### src/rtl/instr_fetch_if.sv
// Bus between the instruction fetch stage and its surroundings: program load port,
// start strobe, execute-stage handshake and fetch status.
interface instr_fetch_if #(
   parameter int unsigned AW = 4,
   parameter int unsigned W  = 8
);
   logic          load_en;
   logic [AW-1:0] load_addr;
   logic [W-1:0]  load_data;
   logic          start;
   logic [7:0]    exec_pc;
   logic          exec_done;
   logic [W-1:0]  instr;
   logic          instr_valid;
   logic          busy;
   logic          hlt;
   logic          fault;
   logic [7:0]    icount;

   // Side that loads the program and runs the execute stage
   modport master (
      output load_en, load_addr, load_data, start, exec_pc, exec_done,
      input  instr, instr_valid, busy, hlt, fault, icount
   );

   // Fetch stage side
   modport slave (
      input  load_en, load_addr, load_data, start, exec_pc, exec_done,
      output instr, instr_valid, busy, hlt, fault, icount
   );
endinterface

### src/rtl/instr_fetch.sv
// Instruction fetch stage: small program memory, one instruction in flight,
// halt-opcode and out-of-range-PC detection, saturating retired-instruction count.
module instr_fetch #(
   parameter int unsigned DEPTH = 16,
   parameter int unsigned AW    = 4,
   parameter int unsigned W     = 8
) (
   input logic         clk,
   input logic         rst_n,
   instr_fetch_if.slave bus
);

   typedef enum logic [1:0] {StIdle, StFetch, StIssue, StHalt} state_e;

   localparam logic [7:0] DepthPc = 8'(DEPTH);
   localparam logic [3:0] HaltOp  = 4'hF;

   state_e        state_q, state_d;
   logic [AW-1:0] fetch_pc_q, fetch_pc_d;
   logic [W-1:0]  instr_q, instr_d;
   logic          valid_q, valid_d;
   logic          busy_q, busy_d;
   logic          hlt_q, hlt_d;
   logic          fault_q, fault_d;
   logic [7:0]    icount_q, icount_d;
   logic          mem_we;

   logic [W-1:0]  mem [DEPTH];

   // Loading is only allowed while no program is running
   assign mem_we = bus.load_en && ((state_q == StIdle) || (state_q == StHalt));

   // Program memory write port; contents survive reset
   always_ff @(posedge clk) begin
      if (mem_we) begin
         mem[bus.load_addr] <= bus.load_data;
      end
   end

   // Next-state and output-register logic
   always_comb begin
      state_d    = state_q;
      fetch_pc_d = fetch_pc_q;
      instr_d    = instr_q;
      valid_d    = valid_q;
      hlt_d      = hlt_q;
      fault_d    = fault_q;
      icount_d   = icount_q;
      unique case (state_q)
         StIdle, StHalt: begin
            if (bus.start) begin
               state_d    = StFetch;
               fetch_pc_d = '0;
               hlt_d      = 1'b0;
               fault_d    = 1'b0;
               icount_d   = '0;
            end
         end
         StFetch: begin
            // A write in the same cycle as start landed one edge earlier, so this read sees it
            instr_d = mem[fetch_pc_q];
            valid_d = 1'b1;
            state_d = StIssue;
         end
         StIssue: begin
            if (bus.exec_done) begin
               valid_d = 1'b0;
               if (icount_q != 8'hFF) begin
                  icount_d = icount_q + 8'd1;
               end
               if (instr_q[W-1 -: 4] == HaltOp) begin
                  state_d = StHalt;
                  hlt_d   = 1'b1;
               end else if (bus.exec_pc >= DepthPc) begin
                  state_d = StHalt;
                  hlt_d   = 1'b1;
                  fault_d = 1'b1;
               end else begin
                  fetch_pc_d = bus.exec_pc[AW-1:0];
                  state_d    = StFetch;
               end
            end
         end
         default: state_d = StIdle;
      endcase
      busy_d = (state_d == StFetch) || (state_d == StIssue);
   end

   // State and output registers
   always_ff @(posedge clk or negedge rst_n) begin
      if (!rst_n) begin
         state_q    <= StIdle;
         fetch_pc_q <= '0;
         instr_q    <= '0;
         valid_q    <= 1'b0;
         busy_q     <= 1'b0;
         hlt_q      <= 1'b0;
         fault_q    <= 1'b0;
         icount_q   <= '0;
      end else begin
         state_q    <= state_d;
         fetch_pc_q <= fetch_pc_d;
         instr_q    <= instr_d;
         valid_q    <= valid_d;
         busy_q     <= busy_d;
         hlt_q      <= hlt_d;
         fault_q    <= fault_d;
         icount_q   <= icount_d;
      end
   end

   assign bus.instr       = instr_q;
   assign bus.instr_valid = valid_q;
   assign bus.busy        = busy_q;
   assign bus.hlt         = hlt_q;
   assign bus.fault       = fault_q;
   assign bus.icount      = icount_q;

endmodule

### src/flat_wrapper.sv
// flat-port wrapper written by rule: the top's interface ports become plain ports
module instr_fetch_flat 
#(
   parameter int unsigned DEPTH = 16,
   parameter int unsigned AW    = 4,
   parameter int unsigned W     = 8
)
  (clk, rst_n, bus_load_en, bus_load_addr, bus_load_data, bus_start, bus_exec_pc, bus_exec_done, bus_instr, bus_instr_valid, bus_busy, bus_hlt, bus_fault, bus_icount);
  instr_fetch_if #(.AW(AW), .W(W)) bus_i ();
  input logic clk;
  input logic rst_n;
  input wire logic [$bits(bus_i.load_en)-1:0] bus_load_en;
  input wire logic [$bits(bus_i.load_addr)-1:0] bus_load_addr;
  input wire logic [$bits(bus_i.load_data)-1:0] bus_load_data;
  input wire logic [$bits(bus_i.start)-1:0] bus_start;
  input wire logic [$bits(bus_i.exec_pc)-1:0] bus_exec_pc;
  input wire logic [$bits(bus_i.exec_done)-1:0] bus_exec_done;
  output wire logic [$bits(bus_i.instr)-1:0] bus_instr;
  output wire logic [$bits(bus_i.instr_valid)-1:0] bus_instr_valid;
  output wire logic [$bits(bus_i.busy)-1:0] bus_busy;
  output wire logic [$bits(bus_i.hlt)-1:0] bus_hlt;
  output wire logic [$bits(bus_i.fault)-1:0] bus_fault;
  output wire logic [$bits(bus_i.icount)-1:0] bus_icount;
  assign bus_i.load_en = bus_load_en;
  assign bus_i.load_addr = bus_load_addr;
  assign bus_i.load_data = bus_load_data;
  assign bus_i.start = bus_start;
  assign bus_i.exec_pc = bus_exec_pc;
  assign bus_i.exec_done = bus_exec_done;
  assign bus_instr = bus_i.instr;
  assign bus_instr_valid = bus_i.instr_valid;
  assign bus_busy = bus_i.busy;
  assign bus_hlt = bus_i.hlt;
  assign bus_fault = bus_i.fault;
  assign bus_icount = bus_i.icount;
  instr_fetch #(.DEPTH(DEPTH), .AW(AW), .W(W)) u_core (.clk(clk), .rst_n(rst_n), .bus(bus_i));
endmodule
### config.mk
export PLATFORM = asap7
export DESIGN_NAME = instr_fetch_flat
export DESIGN_NICKNAME = d
export VERILOG_FILES = /design/src/rtl/instr_fetch_if.sv /design/src/rtl/instr_fetch.sv /design/src/flat_wrapper.sv
export SDC_FILE = /design/constraint.sdc
export NUM_CORES = 1
export LEC_CHECK = 0
export BUFFER_PORTS_ARGS = -buffer_cell BUFx2_ASAP7_75t_R
export CAP_MARGIN = 20
export CELL_PAD_IN_SITES_DETAIL_PLACEMENT = 0
export CELL_PAD_IN_SITES_GLOBAL_PLACEMENT = 1
export CORE_MARGIN = 2
export CORE_UTILIZATION = 50
export CORNER = WC
export DETAILED_ROUTE_END_ITERATION = 6
export GPL_ROUTABILITY_DRIVEN = 1
export MAX_ROUTING_LAYER = M5
export PLACE_DENSITY_LB_ADDON = 0.1
export SYNTH_ARGS = -nofsm -noshare
export SYNTH_HDL_FRONTEND = slang
export SYNTH_SLANG_ARGS = --single-unit
export TNS_END_PERCENT = 50
### constraint.sdc
# times in ps, capacitances in fF
create_clock -name clk -period 960 [get_ports clk]
set_input_delay 48 -clock clk [delete_from_list [all_inputs] [get_ports clk]]
set_output_delay 48 -clock clk [all_outputs]
set_load 2 [all_outputs]
Word-level counts from Yosys, hierarchy flattened
Memories as Yosys holds them, arrays and structs flattened. A register that Yosys moved wholly into a read port is not among the register bits.
Cells that the tools add are included.

word-level totals
  bits in registers = 18
  bits in writable memories = 128
  input port bits = 25
  memories = 1

memories
  memory      words  width  rd ports  clocked after memory_dff  wr ports  RTL line           source
  u_core.mem  16     8      1         1                         1         instr_fetch.sv:28  logic [W-1:0] mem [DEPTH];

operators by class
  $add $sub $neg = 1
  $lt $le $gt $ge = 1
  equal/unequal tests = 14
  muxes and demuxes = 26
  reduce and logical (&&, ||, !) cells = 13

operators by type and width
  kind                 number
  $mux 8               3
  $mux 4               4
  $pmux 8 s2           1
  $reduce_and 5->1     2
  $mux 1               9
  $add 8x1->8 const B  1
  $ge 8x5->1 const B   1
  $mux 2               4
  $ne 2x2->1 const B   4
  $ne 8x8->1 const B   1
  $pmux 4 s2           1
  $reduce_and 4->1     2
  $eq 2x2->1 const B   3
  $pmux 1 s2           3
  $pmux 2 s3           1
  $eq 2x1->1 const B   2
  $eq 4x4->1 const B   1
  $ne 2x1->1 const B   2
  $reduce_bool 2->1    2
  $ne 3x1->1 const B   1
  $logic_not 2->1      1
  $logic_or 1x1->1     2
  $reduce_and 2->1     1
  $reduce_or 2->1      1
  2 further kinds      2

Longest topological paths before layout
Gate-level depths: netlist of the first run.

  depth in word-level cells = 7
  mapped depth = 8
  gate-level depth less buffers = 5

Worst setup path before layout of the first run
No wires, ideal clock.

  path type = reg2reg
  start point = register u_core.state_q[1]
  end point = register u_core.icount_q[3] (netlist: u_core.bus.icount[3])
  library setup time = 33.0 ps
  arrival = 403.7 ps
  data required time = 927.0 ps
  slack = 523.3 ps
  cell stages (with the launch flop) = 8
  path buffers = 3
  clock period less this slack = 436.7 ps
  path through = DFFASRHQNx1 -> BUFx2 -> OR3x1 -> AO32x1 -> BUFx6f -> OAI21x1 -> OA211x2 -> BUFx3

on the way
  word-level cells in the longest chain between the ends = 4
  elaborated cells on any way between the ends = 10
  classes of those cells = 5 x eq/ne; 1 x mux; 4 x reduce/logical

RTL lines
  item                                                              RTL line            source
  start, declared                                                   instr_fetch.sv:18   state_e state_q, state_d;
  start signal, assigned                                            instr_fetch.sv:92   state_q <= StIdle;
  start signal, assigned                                            instr_fetch.sv:101  state_q <= state_d;
  $eq 2x2->1 / $logic_not 2->1 (equally long branches)              instr_fetch.sv:49   unique case (state_q)
  $reduce_or 2->1                                                   instr_fetch.sv:49
  $ne 2x2->1 (no line) / $reduce_bool 2->1 (equally long branches)  n/a
  $reduce_and 4->1 (no line)                                        n/a
  end signal, assigned                                              instr_fetch.sv:108  icount_q <= icount_d;
  end, declared                                                     instr_fetch.sv:25   logic [7:0] icount_q, icount_d;

Parallel ways exist; a longest one is shown, timed or not.
A chain may end at the register's enable or synchronous reset.

Worst setup path in the final report of the first run
  start point = register u_core.state_q[1]
  end point = memory u_core.mem[8][1]

on the way
  word-level cells in the longest chain between the ends = 5
  elaborated cells on any way between the ends = 6
  classes of those cells = 1 x eq/ne; 2 x mux; 3 x reduce/logical

RTL lines
  item                                                  RTL line           source
  $eq 2x2->1 / $logic_not 2->1 (equally long branches)  instr_fetch.sv:31  assign mem_we = bus.load_en && ((state_q == StIdle) || (state_q == StHalt));
  $logic_or 1x1->1 *                                    instr_fetch.sv:31
  $logic_and 1x1->1 *                                   instr_fetch.sv:31
  $mux 1 *                                              instr_fetch.sv:35  if (mem_we) begin
  $mux 1 (not written as such) *                        instr_fetch.sv:36  mem[bus.load_addr] <= bus.load_data;
  end, declared                                         instr_fetch.sv:28

Mark *: on every way between the ends. The rest lies on a longest branch, timed or not.

==> summary.txt, run 1 <==
Crit. Startpoint: u_core.state_q[1]$_DFF_PN0_
pins over their slew limit: 0
yosys warns: 1
Seq/Total Area, Yosys: 44.0%
Post-Syn Area: 107 um2
slew margin rel.: 14.2%
Die H: 18.7 um
sequential share of power: 45.8%
final hold vios: 0
Worst R2R End: u_core.mem[8][1]$_DFFE_PP_
Starting DRT DRC Count: 170
Hold Slack: 9.91 ps
cell area after layout: 116 um2
die width: 18.7 um
Max Root-Sink Buffers: 2
combinational share of power: 31.8%
Sw Ratio: 29.3%
initial core utilization: 51.4%
DR vias: 7287
post-cts repair resize count: 0
worst setup margin: 337 ps
vias in the first global route: 6582
clock skew: 8.85 ps
Core Area: 209 um2
die area: 348 um2
Mapped Cells: 831
Worst EP arrival: 724 ps
GRT Total Usage: 10.3%
Hold Path Depth: 4
TritonCTS Buffers: 17
final setup fails: 0
Routed WL: 2270 um
peak supply drop: 2.14 mV
row cnt: 53
worst hold path type: input port to register
Hold Startpoint: bus_exec_pc[0]
#FFs+latches synth: 154
P per Cell Area: 5950 nW/um2
Antenna Violating Nets Remaining: 0
RSZ-0062 raised after global routing: false
synthesized area per cell: 0.129 um2
fill count: 1095
DP HPWL: 1520 um
Detailed Routing Iterations Pass 1: 5
placed instance area: 108 um2
# nets final: 909
Antenna Cells: 0
WS Path Type: register to register
Worst Hold End: u_core.fetch_pc_q[0]$_DFFE_PN0P_
DRC: 0
Area growth syn-to-layout: 8.49%
P_sw: 0.203 mW
vias per cell: 7.27
Core Util, Final: 55.8%
max_cap viols: 0
Sum Neg Setup Slack: 0 ps
Internal: 0.489 mW
clock share of power: 22.4%
CTS tree: done
CTS root buf: BUFx4
H-tree depth: 4
routed length per instance: 2.26 um
dpl ws: 341 ps
Max Clock Freq: 1600 MHz
share of cells above drive strength 1: 27.5%
gr ovfl total: 0
start of the worst register-to-register path: u_core.state_q[1]$_DFF_PN0_
Synth Flop Type: DFFHQNx1
Netlist cell types: 34
worst reg-to-reg path cell count: 5
IO Count: 45
status: finished clean
largest net degree at the start of global routing: 85
Critical Path RT: 1061 ps
Skew-Pair Late Insertion Delay: 126 ps
Pleak: 1310 nW
Crit. End Element: register
port bufs: 44
global-route wire length before repair: 3500 um
minimum clock period: 623 ps
RePlAce Congestion: 0.647
worst-path maximum fanout: 20
worst slew pin tran: 274 ps
Worst R2R Setup Slack: 337 ps
Period Utilization, post-route: 64.9%
Async SR Flop Fraction: 16.9%
Reg clk slew, reported paths: 23 ps
CP startpoint kind: register
CTS sink count: 154
[power groups by stage]
stage          Combinational [mW]  Clock, mW  Sequential [mW]
3_3_place_gp                0.214          0            0.322
3_5_place_dp                0.216          0            0.323
4_1_cts                     0.219      0.156            0.318
6_report                    0.220      0.155            0.317
5_1_grt                     0.233      0.160            0.322
2_1_floorplan               0.200          0            0.316
[timing repair]
action / 4_1_cts / 5_1_grt
setup buffers: 0 / 0
endpoints found under the setup margin: 0 / 0
endpoints found under the hold margin: 63 / 21
hold buffers: 20 / 7
[layout by cell type (no fill, tap or decap)]
cell and n:
DFFASRHQNx1 26, BUFx4 1, AND5x2 1, OR2x2 2
OA211x2 67, OAI21x1 4, DFFHQNx1 128, INVx2 1
AOI21x1 1, BUFx4f 3, AND3x1 49, INVx1 94
NOR2x1 48, INVx3 3, INVx5 4, OR3x1 10
AO32x1 4, AO21x1 108, XOR2x1 1, NAND2x2 2
BUFx10 17, XOR2x2 1, AND2x2 9, INVx6 2
OR5x1 1, BUFx5 1, BUFx2 72, AO22x1 4
AND2x4 2, XNOR2x2 1, AND4x1 3, OA21x2 55
NAND2x1 124, AOI22x1 1, BUFx24 3, OR4x1 18
TIEHIx1 26
[kinds of logic (layout without fill, tap and decap cells)]
logic type | count (synthesis) | in the layout | synth area share [%]
and+or+nand+nor | 269 | 269 | 22.6
xor gates and xnor gates | 3 | 3 | 0.462
other | 1 | 26 | 0.0408
AOI/OAI and AO/OA | 244 | 244 | 22.9
DFF | 154 | 154 | 44.0
buffers and inverters | 160 | 201 | 9.97
[final cells by class]
| cell class | count | area [um2] | area share, % |
|---|---|---|---|
| well taps | 106 | 3.09 | 2.65 |
| clock buffers | 24 | 5.23 | 4.50 |
| tie cells | 26 | 1.14 | 0.977 |
| inverters | 96 | 4.24 | 3.64 |
| repair buffers | 73 | 5.37 | 4.61 |
| clock inverters | 8 | 0.787 | 0.676 |
| flip-flops and latches | 154 | 47.2 | 40.5 |
| multi-input cells | 516 | 49.4 | 42.4 |
[registers in the layout, summed over array words and instances (netlist names)]
register,cells
u_core.state_q,2
u_core.fetch_pc_q,4
u_core.bus.instr_valid,1
u_core.bus.hlt,1
u_core.bus.icount,8
u_core.mem,128
u_core.bus.instr,8
u_core.bus.fault,1
u_core.bus.busy,1
[metrics by stage]
step	instances	total power, mW
2_1_floorplan	856	0.516
3_3_place_gp	944	0.536
3_5_place_dp	944	0.539
4_1_cts	996	0.693
5_1_grt	1003	0.715
6_report	1003	0.693
[worst max-delay path: stages (launching register included)]
cell	delay (ps)
DFFASRHQNx1	154
XNOR2x2	77
AND4x1	147
NAND2x1	133
NAND2x1	43
OA21x2	39
[worst max-delay path by stage]
stage          slack, ps                               end  depth (start not counted)
2_1_floorplan        523  u_core.bus.icount[3]$_DFFE_PN0P_                          7
3_3_place_gp         356        u_core.mem[8][0]$_DFFE_PP_                          5
3_5_place_dp         341        u_core.mem[8][1]$_DFFE_PP_                          5
4_1_cts              343        u_core.mem[8][1]$_DFFE_PP_                          5
5_1_grt              312        u_core.mem[8][4]$_DFFE_PP_                          5
6_report             337        u_core.mem[8][1]$_DFFE_PP_                          5
[cells in the mapped netlist (2+ instances only)]
library cell  number  share of area, %
BUFx4f             3              0.33
AND2x4             2              0.27
AO22x1             4              0.49
OR2x2              2              0.16
AND4x1             3              0.29
AO32x1             4              0.43
BUFx3              9              0.73
DFFASRHQNx1       26               9.2
BUFx2             39               2.6
OA211x2           67               7.3
AND2x2             9              0.73
OR4x1             18               1.7
OAI21x1            4              0.43
DFFHQNx1         128                35
AO21x1           108               8.8
OR3x1             10              0.82
BUFx12f            5               1.2
AND3x1            49               4.0
NOR2x1            48               3.9
NAND2x1          124                10
OA21x2            55               5.2
NAND2x2            2              0.27
BUFx6f             8               1.1
INVx1             94               3.8
[metal layers]
layer,track usage (%),routed length [um]
M7,-,0
M6,-,0
M5,1.70,35
M4,2.22,190
M3,15.0,1050
M2,19.9,990
Power figures use the tool's default switching activity.
==> run 2, diff against run 1 <==
- CORE_UTILIZATION: 50 -> 44
- clock period: 960 -> 560 ps (I/O delays scaled with it)
==> summary.txt, run 2 (same netlist as run 1, synthesis figures left out) <==
largest net degree at the start of global routing: 53 (-38%)
minimum clock period: 488 ps (-135 ps)
share of cells above drive strength 1: 28.4% (+0.88 points)
Tot Pwr: 1.18 mW (+70%)
gr ovfl total: 0 (unchanged)
worst-path maximum fanout: 15 (-25%)
vias per cell: 7.22 (-0.61%)
final hold vios: 0 (unchanged)
P per Cell Area: 10000 nW/um2 (+69%)
CTS tree: done
M2 WL: 1030 um (+4.4%)
H-tree depth: 4 (unchanged)
clock skew: 8.79 ps (-0.0641 ps)
Top Layer Used: M5
Reg clk slew, reported paths: 25 ps (about the same)
DRC: 0 (unchanged)
commonest non-fill, non-tap cell in the layout: DFFHQNx1
Sum Neg Setup Slack: 0 ps (unchanged)
sequential share of power: 45.9% (about the same)
worst hold path type: input port to register
Period Utilization, post-route: 87.2% (+22 points)
row cnt: 57 (+7.5%)
Routed WL: 2350 um (+3.9%)
initial core utilization: 44.8% (-6.6 points)
RSZ-0062 raised after global routing: false
WS Path Type: register to register
Max Root-Sink Buffers: 2 (unchanged)
slew margin rel.: 32.9% (+19 points)
Worst EP arrival: 603 ps (-122 ps)
clock share of power: 21.6% (-0.8 points)
WL M3: 1100 um (+4.8%)
worst slew pin tran: 215 ps (-59.6 ps)
Starting DRT DRC Count: 146 (-14%)
global-route wire length before repair: 3640 um (+4.0%)
DP HPWL: 1620 um (+6.7%)
Antenna Violating Nets Remaining: 0 (unchanged)
IO Count: 45 (unchanged)
Skew-Pair Late Insertion Delay: 125 ps (about the same)
die area: 385 um2 (+11%)
final setup fails: 0 (unchanged)
Critical Path RT: 675 ps (-387 ps)
Core Area: 239 um2 (+15%)
Internal: 0.828 mW (+69%)
max reg flops: 128 (unchanged)
CTS root buf: BUFx4
Crit. End Element: register
highest-count cells in the layout ignoring fill and taps: DFFHQNx1 (128), NAND2x1 (124), AO21x1 (108), INVx1 (94), BUFx2 (82)
routed length per instance: 2.30 um (+2.0%)
status: finished clean
Area growth syn-to-layout: 9.21%
P_sw: 0.347 mW (+71%)
Worst R2R Setup Slack: 72 ps (-265 ps)
DR vias: 7380 (+1.3%)
peak supply drop: 2.95 mV (+38%)
Largest Register: u_core.mem
Detailed Routing Iterations Pass 1: 4 (-1)
CTS sink count: 154 (unchanged)
Max Clock Freq: 2050 MHz (+28%)
pins over their slew limit: 0 (unchanged)
# nets final: 920 (+1.2%)
combinational share of power: 32.4% (+0.6 points)
Pleak: 1330 nW (+1.1%)
TritonCTS Buffers: 17 (unchanged)
GRT Total Usage: 9.60% (-0.75 points)
port bufs: 44 (unchanged)
max_cap viols: 0 (unchanged)
Sw Ratio: 29.5% (+0.21 points)
Die H: 19.6 um (+5.2%)
CP startpoint kind: register
die width: 19.6 um (+5.2%)
Antenna Cells: 0 (unchanged)
RePlAce Congestion: 0.593 (-8.3%)
vias in the first global route: 6758 (+2.7%)
M4 routed WL: 181 um (-4.7%)
-- run 2: cell count changes in the layout (fill, tap and decap cells not counted) --
cell    previous run  this run
BUFx6f             0         1
BUFx24             3         2
INVx4              0         1
BUFx2             72        82
BUFx4f             3         1
INVx3              3         5
INVx5              4         3
BUFx10            17        18
-- run 2: layer usage --
layer,vias up,GRT usage (%)
M7,-,-
M6,0,-
M5,0,1.28
M4,31,2.35
M3,326,14.0
M2,4149,18.2
M1,2874,-
-- run 2: final cells by class --
cell class,count,area (um2)
clock buffer,22,4.77
clock inverter,10,0.919
fill,1247,122
inverter,96,4.24
multi-input combinational,516,49.4
sequential,154,47.2
tap,114,3.32
tie,26,1.14
timing repair buffer,84,6.24
-- run 2: path summary, 6_finish.rpt --
check,start,end,cells after the start
max in group asynchronous,rst_n,u_core.bus.instr[0]$_DFFE_PN0P_,5
worst min register to register,u_core.bus.icount[7]$_DFFE_PN0P_,u_core.bus.icount[7]$_DFFE_PN0P_,1
worst max register to register,u_core.state_q[1]$_DFF_PN0_,u_core.mem[7][2]$_DFFE_PP_,5
worst min-delay path,bus_load_data[3],u_core.mem[13][3]$_DFFE_PP_,3
min in group asynchronous,rst_n,u_core.bus.icount[0]$_DFFE_PN0P_,5
worst max-delay path,u_core.state_q[1]$_DFF_PN0_,u_core.mem[7][2]$_DFFE_PP_,5
-- run 2: power by group through the flow --
stage	registers, mW	clock network (mW)	logic, mW
global route	0.547	0.264	0.403
finish	0.540	0.254	0.381
floorplan	0.542	0	0.342
detailed placement	0.549	0	0.375
global placement	0.548	0	0.372
CTS	0.541	0.256	0.381
-- run 2: timing repair --
action                    CTS  global route
hold buffers               30             1
setup buffers               0             0
hold endpoints to repair  142             1
gates resized for setup     0             0
-- run 2: per-stage QoR --
step	instance area (um2)	setup slack (ps)	util [%]	std cells	hold WS, ps
after floorplan	108	123	-	856	-0.248
after global placement	109	80.0	45.7	959	60.1
after detailed placement	109	73.6	45.7	959	60.0
after CTS	117	72.6	48.9	1021	0.524
after global routing	117	55.9	49.0	1022	0.344
final	117	71.7	49.0	1022	3.35
-- run 2: worst max-delay path: stages (launching register included) --
cell         delay (ps)
DFFASRHQNx1         129
XNOR2x2              72
AND4x1               90
BUFx2                81
NAND2x1              56
AO21x1               44
==> run 3, diff against run 2 <==
- CORE_ASPECT_RATIO: default -> 0.7
==> summary.txt, run 3 (same netlist as run 1, synthesis figures left out) <==
final setup fails: 0 (unchanged)
max reg flops: 128 (unchanged)
Tot Pwr: 1.17 mW (-0.72%)
row cnt: 47 (-18%)
gr ovfl total: 0 (unchanged)
CTS tree: done
CTS root buf: BUFx4
Reg clk slew, reported paths: 24 ps (about the same)
WL M3: 1070 um (-2.8%)
share of cells above drive strength 1: 28.7% (+0.31 points)
Skew-Pair Late Insertion Delay: 126 ps (about the same)
max_cap viols: 0 (unchanged)
Detailed Routing Iterations Pass 1: 4 (unchanged)
vias per cell: 7.40 (+2.4%)
Pleak: 1330 nW (about the same)
routed length per instance: 2.38 um (+3.4%)
start of the worst register-to-register path: u_core.state_q[0]$_DFF_PN0_
WS Path Type: register to register
highest-count cells in the layout ignoring fill and taps: DFFHQNx1 (128), NAND2x1 (124), AO21x1 (108), INVx1 (94), BUFx2 (90)
CP startpoint kind: register
vias in the first global route: 6630 (-1.9%)
# nets final: 925 (+0.54%)
clock skew: 7.85 ps (-0.937 ps)
Period Utilization, post-route: 87.0% (-0.20 points)
Core Util, Final: 49.5% (+0.52 points)
Antenna Violating Nets Remaining: 0 (unchanged)
final hold vios: 0 (unchanged)
post-cts repair resize count: 0 (unchanged)
cell area after layout: 117 um2 (-0.46%)
DP HPWL: 1680 um (+3.6%)
dpl ws: 78.8 ps (+5.20 ps)
RePlAce Congestion: 0.651 (+9.7%)
pins over their slew limit: 0 (unchanged)
Crit. End Element: register
placed insts: 942 (-1.8%)
IO Count: 45 (unchanged)
TritonCTS Buffers: 17 (unchanged)
M4 routed WL: 164 um (-9.4%)
DR vias: 7440 (+0.81%)
fill count: 1248 (+0.080%)
Sum Neg Setup Slack: 0 ps (unchanged)
initial core utilization: 45.5% (+0.69 points)
worst slew pin tran: 227 ps (+12.2 ps)
post-CTS setup buffer count: 0 (unchanged)
worst setup margin: 72.9 ps (+1.14 ps)
placed instance area: 109 um2 (-0.33%)
global-route wire length before repair: 3650 um (+0.25%)
Area growth syn-to-layout: 8.71%
Worst EP arrival: 579 ps (-24 ps)
RSZ-0062 raised after global routing: false
worst-path maximum fanout: 10 (-5)
die width: 22.7 um (+16%)
status: finished clean
Largest Register: u_core.mem
Max Clock Freq: 2050 MHz (+0.23%)
GRT Total Usage: 9.91% (+0.32 points)
Die H: 17.1 um (-13%)
Hold Slack: 5.53 ps (+2.18 ps)
H-tree depth: 4 (unchanged)
P per Cell Area: 10000 nW/um2 (-0.26%)
CTS Hold Buffers Added: 31 (+3.3%)
Starting DRT DRC Count: 195 (+34%)
port bufs: 44 (unchanged)
Final Non-Filler Cells: 1006 (-1.6%)
Crit. Startpoint: u_core.state_q[0]$_DFF_PN0_
Hold Startpoint: bus_load_data[6]
peak supply drop: 2.43 mV (-18%)
die area: 387 um2 (+0.52%)
CTS sink count: 154 (unchanged)
Routed WL: 2400 um (+1.8%)
Core Area: 236 um2 (-1.5%)
worst hold path type: input port to register
DRC: 0 (unchanged)
Max Root-Sink Buffers: 2 (unchanged)
Critical Path RT: 652 ps (-23 ps)
Worst R2R Setup Slack: 73 ps (about the same)
commonest non-fill, non-tap cell in the layout: DFFHQNx1
minimum clock period: 487 ps (-1.14 ps)
largest net degree at the start of global routing: 59 (+11%)
Antenna Cells: 0 (unchanged)
slew margin rel.: 29.0% (-3.8 points)
M2 WL: 1090 um (+5.3%)
==> run 3: cell types whose count changed in the layout (fill, tap and decap cells not counted) <==
cell    before  now
BUFx2       82   90
BUFx24       2    1
BUFx4f       1    2
INVx4        1    0
INVx5        3    0
INVx6        2    0
BUFx10      18   20
==> run 3: worst max-delay path: stages, from the launching register on <==
cell and delay (ps):
DFFASRHQNx1 108, BUFx2 59, INVx2 36, OR3x1 74
AO32x1 93, OR3x1 59, NAND2x1 21
==> run 3: report_power, final <==
part | total, mW | internal [mW] | leakage (nW) | switching [mW]
Sequential | 0.541 | 0.469 | 459 | 0.0723
Clock | 0.242 | 0.147 | 107 | 0.0951
Combinational | 0.384 | 0.212 | 763 | 0.171
Total | 1.17 | 0.827 | 1330 | 0.339
==> run 3: routing by layer <==
layer  GRT usage [%]  vias to the layer above  share of wire [%]
M5              2.09                        0                3.1
M7                 -                        -                  0
M1                 -                     2883                  -
M4              1.83                       71                6.8
M3              13.9                      353                 45
M6                 -                        0                  0
M2              19.4                     4133                 45
==> run 3: cell type report <==
| type | instances | area, um2 | area share, % |
|---|---|---|---|
| clock buffer | 27 | 5.07 | 4.35 |
| clock inverter | 4 | 0.292 | 0.250 |
| inverter | 96 | 4.24 | 3.64 |
| multi-input combinational | 516 | 49.4 | 42.3 |
| sequential | 154 | 47.2 | 40.4 |
| tap | 94 | 2.74 | 2.35 |
| tie | 26 | 1.14 | 0.975 |
| timing repair buffer | 89 | 6.60 | 5.66 |
==> run 3: path summary, 6_finish.rpt <==
path,to,cells past startpoint
max,u_core.bus.icount[0]$_DFFE_PN0P_,6
min,u_core.mem[13][6]$_DFFE_PP_,3
max reg2reg,u_core.bus.icount[0]$_DFFE_PN0P_,6
min reg2reg,u_core.bus.icount[7]$_DFFE_PN0P_,1
max in group asynchronous,u_core.bus.icount[7]$_DFFE_PN0P_,5
min in group asynchronous,u_core.bus.icount[4]$_DFFE_PN0P_,5
